### src/rtl/pipe_stage_reg.sv
// pipe_stage_reg: parametrised inter-stage pipeline register with a valid/ready
// handshake, an optional 2-entry skid buffer (registered in_ready), a synchronous
// flush, control zeroing on bubbles and a saturating bubble-cycle counter.
module pipe_stage_reg #(
  parameter int CTRL_W          = 8,
  parameter int DATA_W          = 128,
  parameter int SKID            = 1,
  parameter int FLUSH_KEEP_DATA = 1,
  parameter int CNT_W           = 16
) (
  input  logic              clk,
  input  logic              rst,
  input  logic              in_valid,
  output logic              in_ready,
  input  logic [CTRL_W-1:0] in_ctrl,
  input  logic [DATA_W-1:0] in_data,
  input  logic              flush,
  output logic              out_valid,
  input  logic              out_ready,
  output logic [CTRL_W-1:0] out_ctrl,
  output logic [DATA_W-1:0] out_data,
  output logic [1:0]        occupancy,
  input  logic              cnt_clr,
  output logic [CNT_W-1:0]  bubble_cnt
);

  localparam bit HAS_SKID  = (SKID != 0);
  localparam bit KEEP_DATA = (FLUSH_KEEP_DATA != 0);
  localparam logic [CNT_W-1:0] CNT_MAX = {CNT_W{1'b1}};

  // Main register M (drives outputs) and skid register S (used only with SKID=1)
  logic              m_valid_r, s_valid_r;
  logic [CTRL_W-1:0] m_ctrl_r,  s_ctrl_r;
  logic [DATA_W-1:0] m_data_r,  s_data_r;

  logic              m_valid_s, s_valid_s;
  logic [CTRL_W-1:0] m_ctrl_s,  s_ctrl_s;
  logic [DATA_W-1:0] m_data_s,  s_data_s;

  logic              accept_s;
  logic              emit_s;
  logic [CNT_W-1:0]  bubble_cnt_r;

  // With a skid buffer in_ready depends only on S state, so it is a flop output;
  // without one, a full M can still accept if it is emitting this cycle.
  assign in_ready = HAS_SKID ? ~s_valid_r : (out_ready | ~m_valid_r);
  assign accept_s = in_valid & in_ready;
  assign emit_s   = m_valid_r & out_ready;

  // Next-state selection for M and S; flush overrides every other transition.
  always_comb begin
    m_valid_s = m_valid_r;
    s_valid_s = s_valid_r;
    m_ctrl_s  = m_ctrl_r;
    s_ctrl_s  = s_ctrl_r;
    m_data_s  = m_data_r;
    s_data_s  = s_data_r;
    if (flush) begin
      m_valid_s = 1'b0;
      s_valid_s = 1'b0;
      m_ctrl_s  = {CTRL_W{1'b0}};
      s_ctrl_s  = {CTRL_W{1'b0}};
      if (KEEP_DATA) begin
        m_data_s = m_data_r;
        s_data_s = s_data_r;
      end else begin
        m_data_s = {DATA_W{1'b0}};
        s_data_s = {DATA_W{1'b0}};
      end
    end else if (HAS_SKID) begin
      if (!m_valid_r || emit_s) begin
        if (s_valid_r) begin
          // S refills M; in_ready was low so no new beat arrives this cycle
          m_valid_s = 1'b1;
          m_ctrl_s  = s_ctrl_r;
          m_data_s  = s_data_r;
          s_valid_s = 1'b0;
          s_ctrl_s  = {CTRL_W{1'b0}};
        end else if (accept_s) begin
          m_valid_s = 1'b1;
          m_ctrl_s  = in_ctrl;
          m_data_s  = in_data;
        end else begin
          m_valid_s = 1'b0;
          m_ctrl_s  = {CTRL_W{1'b0}};
        end
      end else if (accept_s) begin
        // M is stalled: park the incoming beat in S
        s_valid_s = 1'b1;
        s_ctrl_s  = in_ctrl;
        s_data_s  = in_data;
      end else begin
        s_valid_s = s_valid_r;
      end
    end else begin
      if (accept_s) begin
        m_valid_s = 1'b1;
        m_ctrl_s  = in_ctrl;
        m_data_s  = in_data;
      end else if (emit_s) begin
        m_valid_s = 1'b0;
        m_ctrl_s  = {CTRL_W{1'b0}};
      end else begin
        m_valid_s = m_valid_r;
      end
    end
  end

  // Storage registers; asynchronous reset discards every held beat at once.
  always_ff @(posedge clk or negedge rst) begin
    if (!rst) begin
      m_valid_r <= 1'b0;
      s_valid_r <= 1'b0;
      m_ctrl_r  <= {CTRL_W{1'b0}};
      s_ctrl_r  <= {CTRL_W{1'b0}};
      m_data_r  <= {DATA_W{1'b0}};
      s_data_r  <= {DATA_W{1'b0}};
    end else begin
      m_valid_r <= m_valid_s;
      s_valid_r <= s_valid_s;
      m_ctrl_r  <= m_ctrl_s;
      s_ctrl_r  <= s_ctrl_s;
      m_data_r  <= m_data_s;
      s_data_r  <= s_data_s;
    end
  end

  // Saturating count of downstream-ready cycles with nothing to offer.
  always_ff @(posedge clk or negedge rst) begin
    if (!rst) begin
      bubble_cnt_r <= {CNT_W{1'b0}};
    end else if (cnt_clr) begin
      bubble_cnt_r <= {CNT_W{1'b0}};
    end else if (out_ready && !m_valid_r && (bubble_cnt_r != CNT_MAX)) begin
      bubble_cnt_r <= bubble_cnt_r + {{(CNT_W-1){1'b0}}, 1'b1};
    end else begin
      bubble_cnt_r <= bubble_cnt_r;
    end
  end

  // Control is gated so a bubble can never write the register file or memory.
  assign out_valid  = m_valid_r;
  assign out_ctrl   = m_valid_r ? m_ctrl_r : {CTRL_W{1'b0}};
  assign out_data   = m_data_r;
  assign occupancy  = {1'b0, m_valid_r} + {1'b0, s_valid_r};
  assign bubble_cnt = bubble_cnt_r;

endmodule

### config.mk
export PLATFORM = ihp-sg13g2
export DESIGN_NAME = pipe_stage_reg
export DESIGN_NICKNAME = d
export VERILOG_FILES = /design/src/rtl/pipe_stage_reg.sv
export SDC_FILE = /design/constraint.sdc
export NUM_CORES = 1
export LEC_CHECK = 0
export BUFFER_PORTS_ARGS = -buffer_cell sg13g2_buf_2
export CAP_MARGIN = 15
export CORE_MARGIN = 20
export CORE_UTILIZATION = 50
export DETAILED_ROUTE_END_ITERATION = 7
export PLACE_DENSITY = 0.82
export SYNTH_ARGS = -nofsm -noshare
export SYNTH_HDL_FRONTEND = slang
export SYNTH_SLANG_ARGS = --single-unit
export TNS_END_PERCENT = 50
### constraint.sdc
create_clock -name clk -period 3 [get_ports clk]
set_input_delay 0.6 -clock clk [delete_from_list [all_inputs] [get_ports clk]]
set_output_delay 0.6 -clock clk [all_outputs]
set_load 0.02 [all_outputs]
### ihp-sg13g2_excerpts/config.mk
# Excerpt of ihp-sg13g2/config.mk
# A value set with ?= is a default, which the design's own settings replace.
export DONT_USE_CELLS += \
sg13g2_lgcp_1 \
sg13g2_sighold \
sg13g2_slgcp_1 \
sg13g2_dfrbp_2
export IO_PLACER_V ?= Metal2
export IO_PLACER_H ?= Metal3
export CORE_MARGIN ?= 17.5
export PLACE_DENSITY ?= 0.65
export MIN_ROUTING_LAYER    ?= Metal2
export MAX_ROUTING_LAYER    ?= Metal5
### ihp-sg13g2_excerpts/tech.lef
# Excerpt of ihp-sg13g2/lef/sg13g2_tech.lef
LAYER Metal2
  TYPE ROUTING ;
  DIRECTION VERTICAL ;
  PITCH 0.48 ;
  WIDTH 0.20 ;
END Metal2
LAYER Metal3
  TYPE ROUTING ;
  DIRECTION HORIZONTAL ;
  PITCH 0.42 ;
  WIDTH 0.20 ;
END Metal3
LAYER Metal4
  TYPE ROUTING ;
  DIRECTION VERTICAL ;
  PITCH 0.48 ;
  WIDTH 0.20 ;
END Metal4
LAYER Metal5
  TYPE ROUTING ;
  DIRECTION HORIZONTAL ;
  PITCH 0.42 ;
  WIDTH 0.20 ;
END Metal5
# Excerpt of ihp-sg13g2/lef/sg13g2_stdcell.lef
SITE CoreSite
  CLASS CORE ;
  SIZE 0.48 BY 3.78 ;
END CoreSite
### ihp-sg13g2_excerpts/setRC.tcl
# Excerpt of ihp-sg13g2/setRC.tcl
# kohm/um and pF/um, for estimates until the routed wires are extracted.
set_layer_rc -layer Metal2 -resistance 2.53519E-03 -capacitance 1.69121E-04
set_layer_rc -layer Metal3 -resistance 1.54329E-03 -capacitance 1.82832E-04
set_layer_rc -layer Metal4 -resistance 6.31424E-04 -capacitance 1.66454E-04
set_layer_rc -layer Metal5 -resistance 6.84051E-04 -capacitance 8.57431E-05
set_wire_rc -signal -resistance 2.07259E-03 -capacitance 1.73072E-04
set_wire_rc -clock -resistance 2.48603E-03 -capacitance 1.44812E-04
### ihp-sg13g2_excerpts/cells.lib
/* Parts of the Liberty data used for synthesis and timing (excerpt, values as in the source).
   Cells: for some kinds of gate, the type with the most instances after synthesis of the first run.
   Some cells of the worst setup path after layout of the first run are included. Some of that
   path's arcs have their delay table, with only the index points near the path's slews and loads.
   Where several tables fit an arc's edges, the slowest sets its delay; tables that set no delay on
   this path are left out. The other tables are samples, cut to their first index points. Other
   cells, attributes and tables are omitted. */
/* ihp-sg13g2/lib/sg13g2_stdcell_typ_1p20V_25C.lib */
library (sg13g2_stdcell_typ_1p20V_25C) {
  delay_model : table_lookup;
  capacitive_load_unit (1,pf);
  leakage_power_unit : "1pW";
  time_unit : "1ns";
  voltage_unit : "1V";
  nom_temperature : 25;
  nom_voltage : 1.2;
  operating_conditions (sg13g2_stdcell_typ_1p20V_25C) {
    process : 1;
    temperature : 25;
    voltage : 1.2;
  }
  power_lut_template (POWER_7x7ds1) {
    variable_1 : input_transition_time;
    variable_2 : total_output_net_capacitance;
  }
  lu_table_template (TIMING_DELAY_7x7ds1) {
    variable_1 : input_net_transition;
    variable_2 : total_output_net_capacitance;
  }
  power_lut_template (passive_POWER_7x1ds1) {
    variable_1 : input_transition_time;
  }
  cell (sg13g2_a21oi_1) {
    area : 9.072;
    cell_leakage_power : 114.477;
    pin (Y) {
      direction : "output";
      function : "!((A1*A2)+B1)";
    }
    pin (A1) {
      direction : "input";
      capacitance : 0.00301392;
      rise_capacitance : 0.00298592;
      fall_capacitance : 0.00304192;
    }
    pin (A2) {
      direction : "input";
      capacitance : 0.00304949;
      rise_capacitance : 0.00309582;
      fall_capacitance : 0.00300316;
    }
    pin (B1) {
      direction : "input";
      capacitance : 0.00287829;
      rise_capacitance : 0.0029488;
      fall_capacitance : 0.00280779;
    }
  }
  cell (sg13g2_and2_1) {
    area : 9.072;
    cell_leakage_power : 137.61;
    pin (X) {
      direction : "output";
      function : "(A*B)";
      timing () {
        related_pin : "A";
        timing_sense : positive_unate;
        timing_type : combinational;
        cell_rise (TIMING_DELAY_7x7ds1) {
          index_1 ("0.0966, 0.174");
          index_2 ("0.039, 0.0648");
          values ( \
            "0.211872, 0.283658", \
            "0.234048, 0.305842" \
          );
        }
      }
    }
    pin (A) {
      direction : "input";
      capacitance : 0.00254256;
      rise_capacitance : 0.00254437;
      fall_capacitance : 0.00254074;
    }
    pin (B) {
      direction : "input";
      capacitance : 0.00253612;
      rise_capacitance : 0.0025895;
      fall_capacitance : 0.00248274;
    }
  }
  cell (sg13g2_buf_1) {
    area : 7.2576;
    pin (X) {
      direction : "output";
      function : "A";
      timing () {
        related_pin : "A";
        timing_sense : positive_unate;
        timing_type : combinational;
        cell_rise (TIMING_DELAY_7x7ds1) {
          index_1 ("0.0186, 0.0966");
          index_2 ("0.039, 0.0648");
          values ( \
            "0.158891, 0.230819", \
            "0.192875, 0.26469" \
          );
        }
        cell_fall (TIMING_DELAY_7x7ds1) {
          index_1 ("0.0966, 0.174, 0.3294");
          index_2 ("0.039, 0.0648");
          values ( \
            "0.177085, 0.234525", \
            "0.198522, 0.256115", \
            "0.229552, 0.287209" \
          );
        }
      }
    }
    pin (A) {
      direction : "input";
      capacitance : 0.00226339;
      rise_capacitance : 0.00229273;
      fall_capacitance : 0.00223405;
    }
  }
  cell (sg13g2_buf_2) {
    area : 9.072;
    pin (X) {
      direction : "output";
      function : "A";
      timing () {
        related_pin : "A";
        timing_sense : positive_unate;
        timing_type : combinational;
        cell_rise (TIMING_DELAY_7x7ds1) {
          index_1 ("0.0186, 0.0966, 0.174, 0.3294");
          index_2 ("0.001, 0.0468");
          values ( \
            "0.0560683, 0.126202", \
            "0.0935084, 0.164723", \
            "0.117733, 0.190429", \
            "0.152792, 0.229717" \
          );
        }
      }
    }
    pin (A) {
      direction : "input";
      capacitance : 0.00261926;
      rise_capacitance : 0.002663;
      fall_capacitance : 0.00257552;
    }
  }
  cell (sg13g2_dfrbpq_1) {
    area : 48.9888;
    cell_leakage_power : 510.516;
    pin (Q) {
      direction : "output";
      function : "IQ";
      timing () {
        related_pin : "CLK";
        timing_sense : non_unate;
        timing_type : rising_edge;
        cell_fall (TIMING_DELAY_7x7ds1) {
          index_1 ("0.0186, 0.0966");
          index_2 ("0.039, 0.0648, 0.108");
          values ( \
            "0.243731, 0.300859, 0.396453", \
            "0.281603, 0.338701, 0.434144" \
          );
        }
      }
    }
    pin (CLK) {
      direction : "input";
      capacitance : 0.00276968;
      rise_capacitance : 0.00296935;
      fall_capacitance : 0.00253673;
      internal_power () {
        rise_power (passive_POWER_7x1ds1) {
          index_1 ("0.0186, 0.0966, 0.174");
          values ( \
            "0.0110468, 0.0106605, 0.0106869" \
          );
        }
      }
    }
    pin (D) {
      direction : "input";
      capacitance : 0.00141962;
      rise_capacitance : 0.00140953;
      fall_capacitance : 0.00142972;
    }
    pin (RESET_B) {
      direction : "input";
      capacitance : 0.00508666;
      rise_capacitance : 0.00509659;
      fall_capacitance : 0.00507838;
    }
    ff (IQ,IQN) {
      clear : "RESET_B'";
      clocked_on : "CLK";
      next_state : "D";
    }
  }
  cell (sg13g2_mux2_1) {
    area : 18.144;
    cell_leakage_power : 246.339;
    pin (X) {
      direction : "output";
      function : "(!S*A0)+(S*A1)";
      timing () {
        related_pin : "S";
        timing_sense : negative_unate;
        timing_type : combinational;
        when : "(A0 * !A1)";
        cell_fall (TIMING_DELAY_7x7ds1) {
          index_1 ("0.174, 0.3294");
          index_2 ("0.001, 0.0234");
          values ( \
            "0.193266, 0.259153", \
            "0.223782, 0.289763" \
          );
        }
      }
      internal_power () {
        related_pin : "S";
        rise_power (POWER_7x7ds1) {
          index_1 ("0.0186, 0.0966");
          index_2 ("0.001, 0.0234, 0.039");
          values ( \
            "0.00907677, 0.00945737, 0.00948487", \
            "0.00898543, 0.00934673, 0.00940513" \
          );
        }
      }
    }
    pin (A0) {
      direction : "input";
      capacitance : 0.00278055;
      rise_capacitance : 0.00282301;
      fall_capacitance : 0.00273808;
    }
    pin (A1) {
      direction : "input";
      capacitance : 0.00288461;
      rise_capacitance : 0.0029269;
      fall_capacitance : 0.00284232;
    }
    pin (S) {
      direction : "input";
      capacitance : 0.00505031;
      rise_capacitance : 0.00509659;
      fall_capacitance : 0.00500403;
    }
  }
  cell (sg13g2_nor2_1) {
    area : 7.2576;
    cell_leakage_power : 82.9235;
    pin (Y) {
      direction : "output";
      function : "!(A+B)";
    }
    pin (A) {
      direction : "input";
      capacitance : 0.00304068;
      rise_capacitance : 0.00301218;
      fall_capacitance : 0.00306918;
    }
    pin (B) {
      direction : "input";
      capacitance : 0.00291906;
      rise_capacitance : 0.00299277;
      fall_capacitance : 0.00284534;
    }
  }
  cell (sg13g2_nor2b_1) {
    area : 9.072;
    pin (Y) {
      direction : "output";
      function : "!(A+!B_N)";
      timing () {
        related_pin : "A";
        timing_sense : negative_unate;
        timing_type : combinational;
        cell_rise (TIMING_DELAY_7x7ds1) {
          index_1 ("0.0966, 0.174, 0.3294, 0.6408");
          index_2 ("0.001, 0.0234");
          values ( \
            "0.0582541, 0.20336", \
            "0.0706163, 0.236802", \
            "0.0874777, 0.29499", \
            "0.110197, 0.382883" \
          );
        }
      }
    }
    pin (A) {
      direction : "input";
      capacitance : 0.00292348;
      rise_capacitance : 0.00299738;
      fall_capacitance : 0.00284958;
    }
    pin (B_N) {
      direction : "input";
      capacitance : 0.00226593;
      rise_capacitance : 0.00229613;
      fall_capacitance : 0.00223574;
    }
  }
}
=== Yosys cells after proc, flatten, opt, wreduce, memory -nomap -nowiden ===
Cells that the tools add are included.

* Div/mod/pow operators: 0
* Reduce and logical (&&, ||, !) cells: 11
* Muxes and demuxes: 20
* Equality and inequality tests: 2
* Add/subtract/negate cells: 2
* Bitwise gates (word level): 5
* Order comparisons: 0
* Shifts and indexed selects: 0
* Multiply operators: 0

{| class="wikitable"
|+ Operators by type and width
! cell !! count
|-
| $mux W128 || 2
|-
| $mux W8 || 9
|-
| $mux W16 || 2
|-
| $add A16 B1 Y16 const B || 1
|-
| $ne A16 B16 Y1 const B || 1
|-
| $mux W1 || 7
|-
| $reduce_and A3 Y1 || 2
|-
| $reduce_bool A2 Y1 || 3
|-
| $ne A3 B3 Y1 const B || 1
|-
| $not A1 Y1 || 3
|-
| $reduce_bool A3 Y1 || 1
|-
| $add A1 B1 Y2 || 1
|-
| $and A1 B1 Y1 || 2
|-
| $logic_and A1 B1 Y1 || 2
|-
| $reduce_and A2 Y1 || 1
|-
| $logic_not A1 Y1 || 1
|-
| $logic_or A1 B1 Y1 || 1
|}

* Bits in latches: 0
* Output and inout bits: 156
* Register bits after elaboration: 290
* Word-level logic and storage cells: 47
* Memories: 0
* Memory bits (read-only): 0
* Bits of input ports: 142
* Bits in writable memories: 0

=== Longest topological paths before layout ===
Gate-level depths: netlist of the first run.

* Word-level depth: 6
* Mapped depth: 8
* Gate-level depth less buffers: 4

=== Worst setup path after synthesis of the first run ===
No wires, ideal clock.

* Path type: input-to-reg
* Start: input port out_ready
* End: register s_data_r[100]
* Data required time: 2.878 ns
* Arrival: 1.347 ns
* Slack: 1.531 ns
* Path buffers: 3
* Setup time: 0.122 ns
* Stages: 7
* Cell sequence: nand2b_2 > nor2_2 > and2_1 > buf_8 > buf_16 > buf_16 > mux2_1

* Longest elaborated chain between the ends: 4

{| class="wikitable"
|+ RTL lines
! item !! line !! source
|-
| start: declaration || 19 || <nowiki>input logic out_ready,</nowiki>
|-
| $and A1 B1 Y1 || 48 || <nowiki>assign emit_s = m_valid_r & out_ready;</nowiki>
|-
| $logic_or A1 B1 Y1 || 71 || <nowiki>if (!m_valid_r || emit_s) begin</nowiki>
|-
| $not A1 Y1 (no source line) || -- ||
|-
| $reduce_and A3 Y1 (no source line) || -- ||
|-
| end signal: assignment || 117 || <nowiki>s_data_r <= {DATA_W{1'b0}};</nowiki>
|-
| end signal: assignment || 124 || <nowiki>s_data_r <= s_data_s;</nowiki>
|-
| end: declaration || 34 || <nowiki>logic [DATA_W-1:0] m_data_r, s_data_r;</nowiki>
|}

No other way between the ends.
A chain may end at the register's enable or synchronous reset.

=== Worst setup path after layout of the first run ===
* Start: register s_valid_r
* End: register s_data_r[49]

* Longest elaborated chain between the ends: 3

{| class="wikitable"
|+ RTL lines
! item !! line !! source
|-
| start: declaration || 32 || <nowiki>logic m_valid_r, s_valid_r;</nowiki>
|-
| start signal: assignment || 120 || <nowiki>s_valid_r <= s_valid_s;</nowiki>
|-
| $not A1 Y1 || 46 || <nowiki>assign in_ready = HAS_SKID ? ~s_valid_r : (out_ready | ~m_valid_r);</nowiki>
|-
| $and A1 B1 Y1 || 47 || <nowiki>assign accept_s = in_valid & in_ready;</nowiki>
|-
| $reduce_and A3 Y1 (no source line) || -- ||
|}

No other way between the ends.

=== The excerpt's cells in the synthesized netlist of the first run ===
{| class="wikitable"
|+ Instances and area
! cell !! count !! area of all instances (um^2)
|-
| dfrbpq_1 || 290 || 14,206.8
|-
| a21oi_1 || 271 || 2,458.5
|-
| and2_1 || 147 || 1,333.6
|-
| nor2_1 || 146 || 1,059.6
|-
| mux2_1 || 142 || 2,576.4
|-
| buf_1 || 31 || 225.0
|-
| buf_2 || 22 || 199.6
|-
| nor2b_1 || 10 || 90.7
|-
| types not in the excerpt (20) || 98 || 1,623.9
|-
| total || 1,157 || 23,774.1
|}

=== Cell delays on the worst setup path of the routed design of the first run ===
With extracted wires. A load is pins plus wire; the timer also models wire resistance, so a delay can differ from the table's value at that load.

* Path type: reg-to-reg
* Clock arrival at the launching flip-flop: 0.2933 ns

{| class="wikitable"
|+ Arc by arc
! cell !! arc !! edge in and out !! wire delay to the input (ns) !! slew at the input (ns) !! output load (pF) !! cell delay (ns)
|-
| dfrbpq_1 || CLK to Q || rise to fall || 0.0000 || 0.0240 || 0.0447 || 0.2581
|-
| buf_1 || A to X || fall to fall || 0.0003 || 0.1417 || 0.0601 || 0.2354
|-
| nor2b_1 || A to Y || fall to rise || 0.0002 || 0.1905 || 0.0114 || 0.1518
|-
| and2_1 || A to X || rise to rise || 0.0001 || 0.1335 || 0.0642 || 0.2915
|-
| buf_2 || A to X || rise to rise || 0.0024 || 0.2654 || 0.0339 || 0.1922
|-
| buf_2 || A to X || rise to rise || 0.0003 || 0.0833 || 0.0361 || 0.1412
|-
| buf_1 || A to X || rise to rise || 0.0005 || 0.0832 || 0.0519 || 0.2226
|-
| mux2_1 || S to X || rise to fall || 0.0004 || 0.2159 || 0.0058 || 0.2155
|}

* Arrival: 2.0056 ns
* Data required time: 3.1790 ns
* Slack: 1.1734 ns

==> results of run 1 <==
-- final cells by class --
| type | instances | area, um^2 | area share, % |
|---|---|---|---|
| clock buffers | 50 | 2072 | 7.285 |
| repair buffers | 470 | 3975 | 13.98 |
| multi-input cells | 775 | 8152 | 28.66 |
| inverters | 7 | 38.10 | 0.1340 |
| flip-flops and latches | 290 | 14210 | 49.95 |
-- cells by family after synthesis --
group / count (synthesis) / synth area share, %
and+or+nand+nor: 349 / 12.39
DFF: 290 / 59.76
AOI/OAI and AO/OA: 283 / 11.01
muxes: 142 / 10.84
buffers and inverters: 92 / 5.953
xor gates and xnor gates: 1 / 0.06105
-- layout by cell type (no fill, tap or decap), drive strengths merged --
cell type / instances
nand2: 6
or4: 1
nand3b: 1
nor4: 3
nand3: 5
or3: 1
inv: 7
and2: 147
nor3: 20
or2: 3
nand4: 2
dfrbpq: 290
nor2: 147
buf: 520
xor2: 1
nand2b: 1
mux2: 142
o21ai: 3
nor2b: 10
and4: 2
a221oi: 9
a21oi: 271
-- worst max path at each step --
stage / start / endpoint / slack [ps] / depth (start not counted)
2_1_floorplan: out_ready / s_data_r[100]$_DFFE_PN0P_ / 1530 / 7
3_3_place_gp: out_ready / s_data_r[50]$_DFFE_PN0P_ / 990 / 8
3_5_place_dp: out_ready / s_data_r[37]$_DFFE_PN0P_ / 950 / 8
4_1_cts: s_valid_r$_DFFE_PN0P_ / s_data_r[49]$_DFFE_PN0P_ / 1140 / 7
5_1_grt: s_valid_r$_DFFE_PN0P_ / s_data_r[49]$_DFFE_PN0P_ / 1020 / 7
6_report: s_valid_r$_DFFE_PN0P_ / s_data_r[49]$_DFFE_PN0P_ / 1170 / 7
-- critical path, delay by kind of cell (launching register included) --
family	cells	cell delay, ps
buffers and inverters	4	790
flip-flops	1	260
multiplexers	1	220
AND/OR/NAND/NOR	2	440
-- power groups by stage --
stage	clock network [uW]	registers, uW	logic (uW)
floorplan	0	6440	490
global placement	0	6340	1070
detailed placement	0	6360	1100
CTS	3340	6330	1110
global route	3470	6380	1210
finish	3310	6330	1110
-- per-layer routing --
metal	part of all wire, %	track usage [%]	routed length, um	up-vias
Metal1	-	-	-	5073
Metal2	53	22.78	25410	4487
Metal3	46	15.54	22150	133
Metal4	1.5	0.04586	718	2
Metal5	0.012	0	6	-
-- sequential cells by signal, indices dropped and copies added, names as in the netlist --
name	cells
s_valid_r	1
out_valid	1
bubble_cnt	16
s_data_r	128
m_ctrl_r	8
out_data	128
s_ctrl_r	8
-- per-stage QoR --
stage | hold WS [ps] | power (uW) | instance area, um^2
2_1_floorplan | 289.8 | 6933 | 23770
3_3_place_gp | 291.6 | 7412 | 26370
3_5_place_dp | 292.1 | 7460 | 26370
4_1_cts | 301.8 | 10780 | 28440
5_1_grt | 313.8 | 11060 | 28440
6_report | 299.9 | 10750 | 28440
==> flow_metrics.tcl, run 1 <==
set metrics [dict create \
    status "completed" \
    crit_type "register to register" \
    worstHoldStart "out_data[54]$_DFFE_PN0P_" \
    layout_setup_ws_ps 1173 \
    hpwlAfterDp_um 38410 \
    yosysSeqAreaShare_pct 59.76 \
    slew_headroom_pct 81.48 \
    stdcell_count 1592 \
    setup_viol 0 \
    overflow 0 \
    skew_ps 6.910 \
    antenna_found_initial 0 \
    syn_area_per_cell_um2 20.55 \
    grt_max_degree 9 \
    path_clk_slew_ps 30 \
    p_int_uw 8807 \
    ir_drop_mv 3.721 \
    finalCritPeriodShare_pct 60.89 \
    power_frac_seq_pct 58.9 \
    max_stage_delay_ps 290 \
    p_sw_share_pct 18.05 \
    wl_per_cell_um 30.33 \
    antenna_cells 0 \
    area_growth_pct 19.64 \
    synth_top_area_share_pct 59.76 \
    drive_gt1_share_pct 22.42 \
    ys.flop_type "dfrbpq_1" \
    synth_cell_types 28 \
    cp_cell_sequence "buf_1, nor2b_1, and2_1, buf_2, buf_2, buf_1, mux2_1" \
    rr_worst_depth 7 \
    die_w_um 258.1 \
    portBuffers 297 \
    rows 56 \
    synthCells 1157 \
    synth_seq_cells 290 \
    maxCapViolCount 0 \
    clock-sinks 290 \
    hold_buffers 0 \
    r2r_setup_slack_ps 1170 \
    yosysTopAreaCell "dfrbpq_1" \
    grt_first_pass_wirelength_um 73620 \
    syn_area_um2 23770 \
    period_needed_ps 1827 \
    dieArea_um2 66590 \
    layout.nets 1732 \
    core-area_um2 46030 \
    cts_tree "done" \
    place.gp.congestion 0.5779 \
    drt_iter0_drc 437 \
    min_to "out_data[54]$_DFFE_PN0P_" \
    cts-resized-gates 0 \
    dp_cells 1542 \
    holdPathStages 2 \
    rsz0062_at_grt "false" \
    htree_levels 3 \
    cp-start-kind "register" \
    r2r-end "s_data_r[49]$_DFFE_PN0P_" \
    r2r_start "s_valid_r$_DFFE_PN0P_" \
    cts_max_path_buffers 3 \
    p_comb_share_pct 10.3 \
    post-cts-setup-buffers 0 \
    clkPwrFrac_pct 30.8 \
    setup.worst_path.end_class "register" \
    dieHeight_um 258.1 \
    tap-cell-count 0 \
    setup_tns_ps 0 \
    required_ps 3180 \
    insertion_delay_ps 300 \
    synthTopCellsByArea "dfrbpq_1 60%, mux2_1 11%, a21oi_1 10%" \
    totalWireLength_um 48290 \
    cts_buffers 46 \
    fill_cells 2186 \
    grt_pass1_vias 10320 \
    tightest_slew_ps 464.3 \
    synth.most_common_cell "dfrbpq_1" \
    dp_slack_ps 946.9 \
    drv_slew 0 \
    drt-pass1-iter-count 4 \
    ys_warn_count 1 \
    p_per_area_nw_per_um2 377.9 \
    cts_root_buf "buf_8" \
    final_core_util_pct 61.80 \
    num_io_pins 298 \
    fmax_ghz 0.5475 \
    start_util_pct 51.65 \
    vias 9695 \
    hold_violations 0 \
    synth_common_cells "290 x dfrbpq_1, 271 x a21oi_1, 147 x and2_1" \
    hold_path_class "register to register" \
    final_antenna_net_count 0 \
    track_usage_pct 9.410 \
    drc 0 \
    switchingPower_uw 1939 \
    cp.arrival_ps 2010 \
    p_leak_uw 1.323 \
    synth.net_count 1299 \
    critPathSlowestCell "and2_1" \
    worstPathMaxFanout 8 \
    avgViaCountPerCell 6.090 \
    drv_fanout 0 \
]
(Power assumes the default switching activity.)
==> run 2: changes to the inputs <==
Settings changed: PLACE_DENSITY 0.82 to 0.85.
Clock period 3 ns to 1.5 ns, I/O delays scaled along.
==> run 2 against run 1 <==
  * Clock power up 100%
  * Combinational power increased by 110%
  * Critical path type unchanged
  * Clock-buffer cell count unchanged
  * Maximum frequency up 30%
  * Non-clock buffer count rose by 26
  * Critical path depth grew 1
  * Global-route usage increased by 0.29 points
  * Sequential share of layout area shrank 1.2 points
  * Highest routed layer unchanged
  * Worst setup slack got worse by 1100 ps
  * Worst hold slack worse by 120 ps
  * Clock skew grew 3.6 ps
  * Critical endpoint is now out_data[97]$_DFFE_PN0P_
  * Core utilization is 1.6 points higher
==> flow_metrics.tcl, run 2 (synthesized netlist as in run 1, its figures left out) <==
set metrics [dict create \
    layout_setup_ws_ps 95.82 \
    period_needed_ps 1404 \
    portBuffers 297 \
    cts_buffers 46 \
    drt-pass1-iter-count 4 \
    mostFrequentLayoutCells "347 x buf_2, 289 x dfrbpq_1, 271 x a21oi_1" \
    dieArea_um2 66590 \
    wl_per_cell_um 30.84 \
    grt_pass1_vias 10610 \
    clock-sinks 290 \
    final_common_cell "buf_2" \
    ir_drop_mv 8.057 \
    grt_max_degree 9 \
    multi_input_area_um2 8159 \
    setup_viol 0 \
    place.gp.congestion 0.5744 \
    start_util_pct 51.65 \
    vias 9961 \
    cp_common_cell "buf_8" \
    cp_cell_sequence "nor2b_1, nor3_2, buf_8, buf_8, buf_1, buf_2, nor2_1, a21oi_1" \
    cts-resized-gates 4 \
    skew_ps 10.49 \
    cts_root_buf "buf_8" \
    p_per_area_nw_per_um2 740.8 \
    crit_buf_inv 4 \
    crit_cells 8 \
    area_growth_pct 22.67 \
    rows 56 \
    core-area_um2 46030 \
    cts_max_path_buffers 3 \
    fill_cells 2129 \
    post-cts-setup-buffers 0 \
    antenna_cells 0 \
    place_area_um2 27070 \
    setup_tns_ps 0 \
    dp_slack_ps -223.1 \
    final_antenna_net_count 0 \
    status "completed" \
    tightest_slew_ps 273.4 \
    hold_buffers 0 \
    required_ps 1670 \
    rr_worst_depth 8 \
    critical-path-top-delay-family "buffers and inverters" \
    hold_ws_ps 176.5 \
    setup.worst_path.end_class "register" \
    hold_violations 0 \
    drive_gt1_share_pct 26.89 \
    drv_slew 0 \
    num_io_pins 298 \
    drt_iter0_drc 513 \
    drc 0 \
    htree_levels 3 \
    hpwlAfterDp_um 39030 \
    grt_first_pass_wirelength_um 75670 \
    crit_type "register to register" \
    layout.nets 1758 \
    final_core_util_pct 63.36 \
    slew_headroom_pct 89.10 \
    cts_tree "done" \
    overflow 0 \
    totalWireLength_um 49900 \
    finalCritPeriodShare_pct 93.61 \
    tap-cell-count 0 \
    fmax_ghz 0.7122 \
    register_area_um2 14210 \
    antenna_found_initial 0 \
    max_stage_delay_ps 290 \
    hold_path_class "input port to register" \
    cp.arrival_ps 1580 \
    drv_fanout 0 \
    critPathSlowestCell "dfrbpq_1" \
    cp-start-kind "register" \
    avgViaCountPerCell 6.156 \
    path_clk_slew_ps 30 \
    insertion_delay_ps 300 \
    finalInstanceArea_um2 29160 \
    die_w_um 258.1 \
    dieHeight_um 258.1 \
    worstPathMaxFanout 8 \
    track_usage_pct 9.696 \
    p_leak_uw 1.299 \
    maxCapViolCount 0 \
    holdPathStages 2 \
]
==> run 2: changes by cell type in the layout (fill, tap and decap cells not counted) <==
| cell | delta |
|---|---|
| dfrbpq_2 | +1 |
| inv_2 | +1 |
| nor3_1 | -1 |
| inv_1 | -1 |
| buf_2 | +45 |
| buf_1 | -49 |
| buf_8 | +21 |
| dfrbpq_1 | -1 |
| buf_4 | +8 |
| buf_16 | +1 |
| nor3_2 | +1 |
==> run 2: layout make-up <==
cell class / count / area share [%]
Sequential cell: 290 / 48.72
Multi-Input combinational cell: 775 / 27.98
Timing Repair Buffer: 496 / 16.06
Clock buffer: 50 / 7.105
Inverter: 7 / 0.1369
==> run 2: final timing paths <==
check | start | endpoint | slack, ps
worst max-delay path | out_valid$_DFFE_PN0P_ | out_data[97]$_DFFE_PN0P_ | 100
worst min-delay path | flush | out_valid$_DFFE_PN0P_ | 180
worst max register to register | out_valid$_DFFE_PN0P_ | out_data[97]$_DFFE_PN0P_ | 100
worst min register to register | out_data[114]$_DFFE_PN0P_ | out_data[114]$_DFFE_PN0P_ | 300
max in group asynchronous | rst | out_data[102]$_DFFE_PN0P_ | 690
min in group asynchronous | rst | out_data[74]$_DFFE_PN0P_ | 410
==> run 2: routing by layer <==
| metal | GRT usage (%) | up-vias | routed length, um |
|---|---|---|---|
| Metal5 | 0 | - | 22 |
| Metal4 | 0.06552 | 4 | 660 |
| Metal3 | 15.94 | 147 | 22720 |
| Metal2 | 23.55 | 4671 | 26490 |
| Metal1 | - | 5139 | - |
==> run 2: power by group <==
part	internal (uW)	switching, uW
Sequential	12200	508
Clock	4400	2240
Combinational	1120	1180
==> run 2: per-stage QoR <==
stage / power, uW / cells
after floorplan: 13870 / 1157
after global placement: 14880 / 1565
after detailed placement: 15010 / 1568
after CTS: 21660 / 1618
after global routing: 22220 / 1618
final: 21610 / 1618
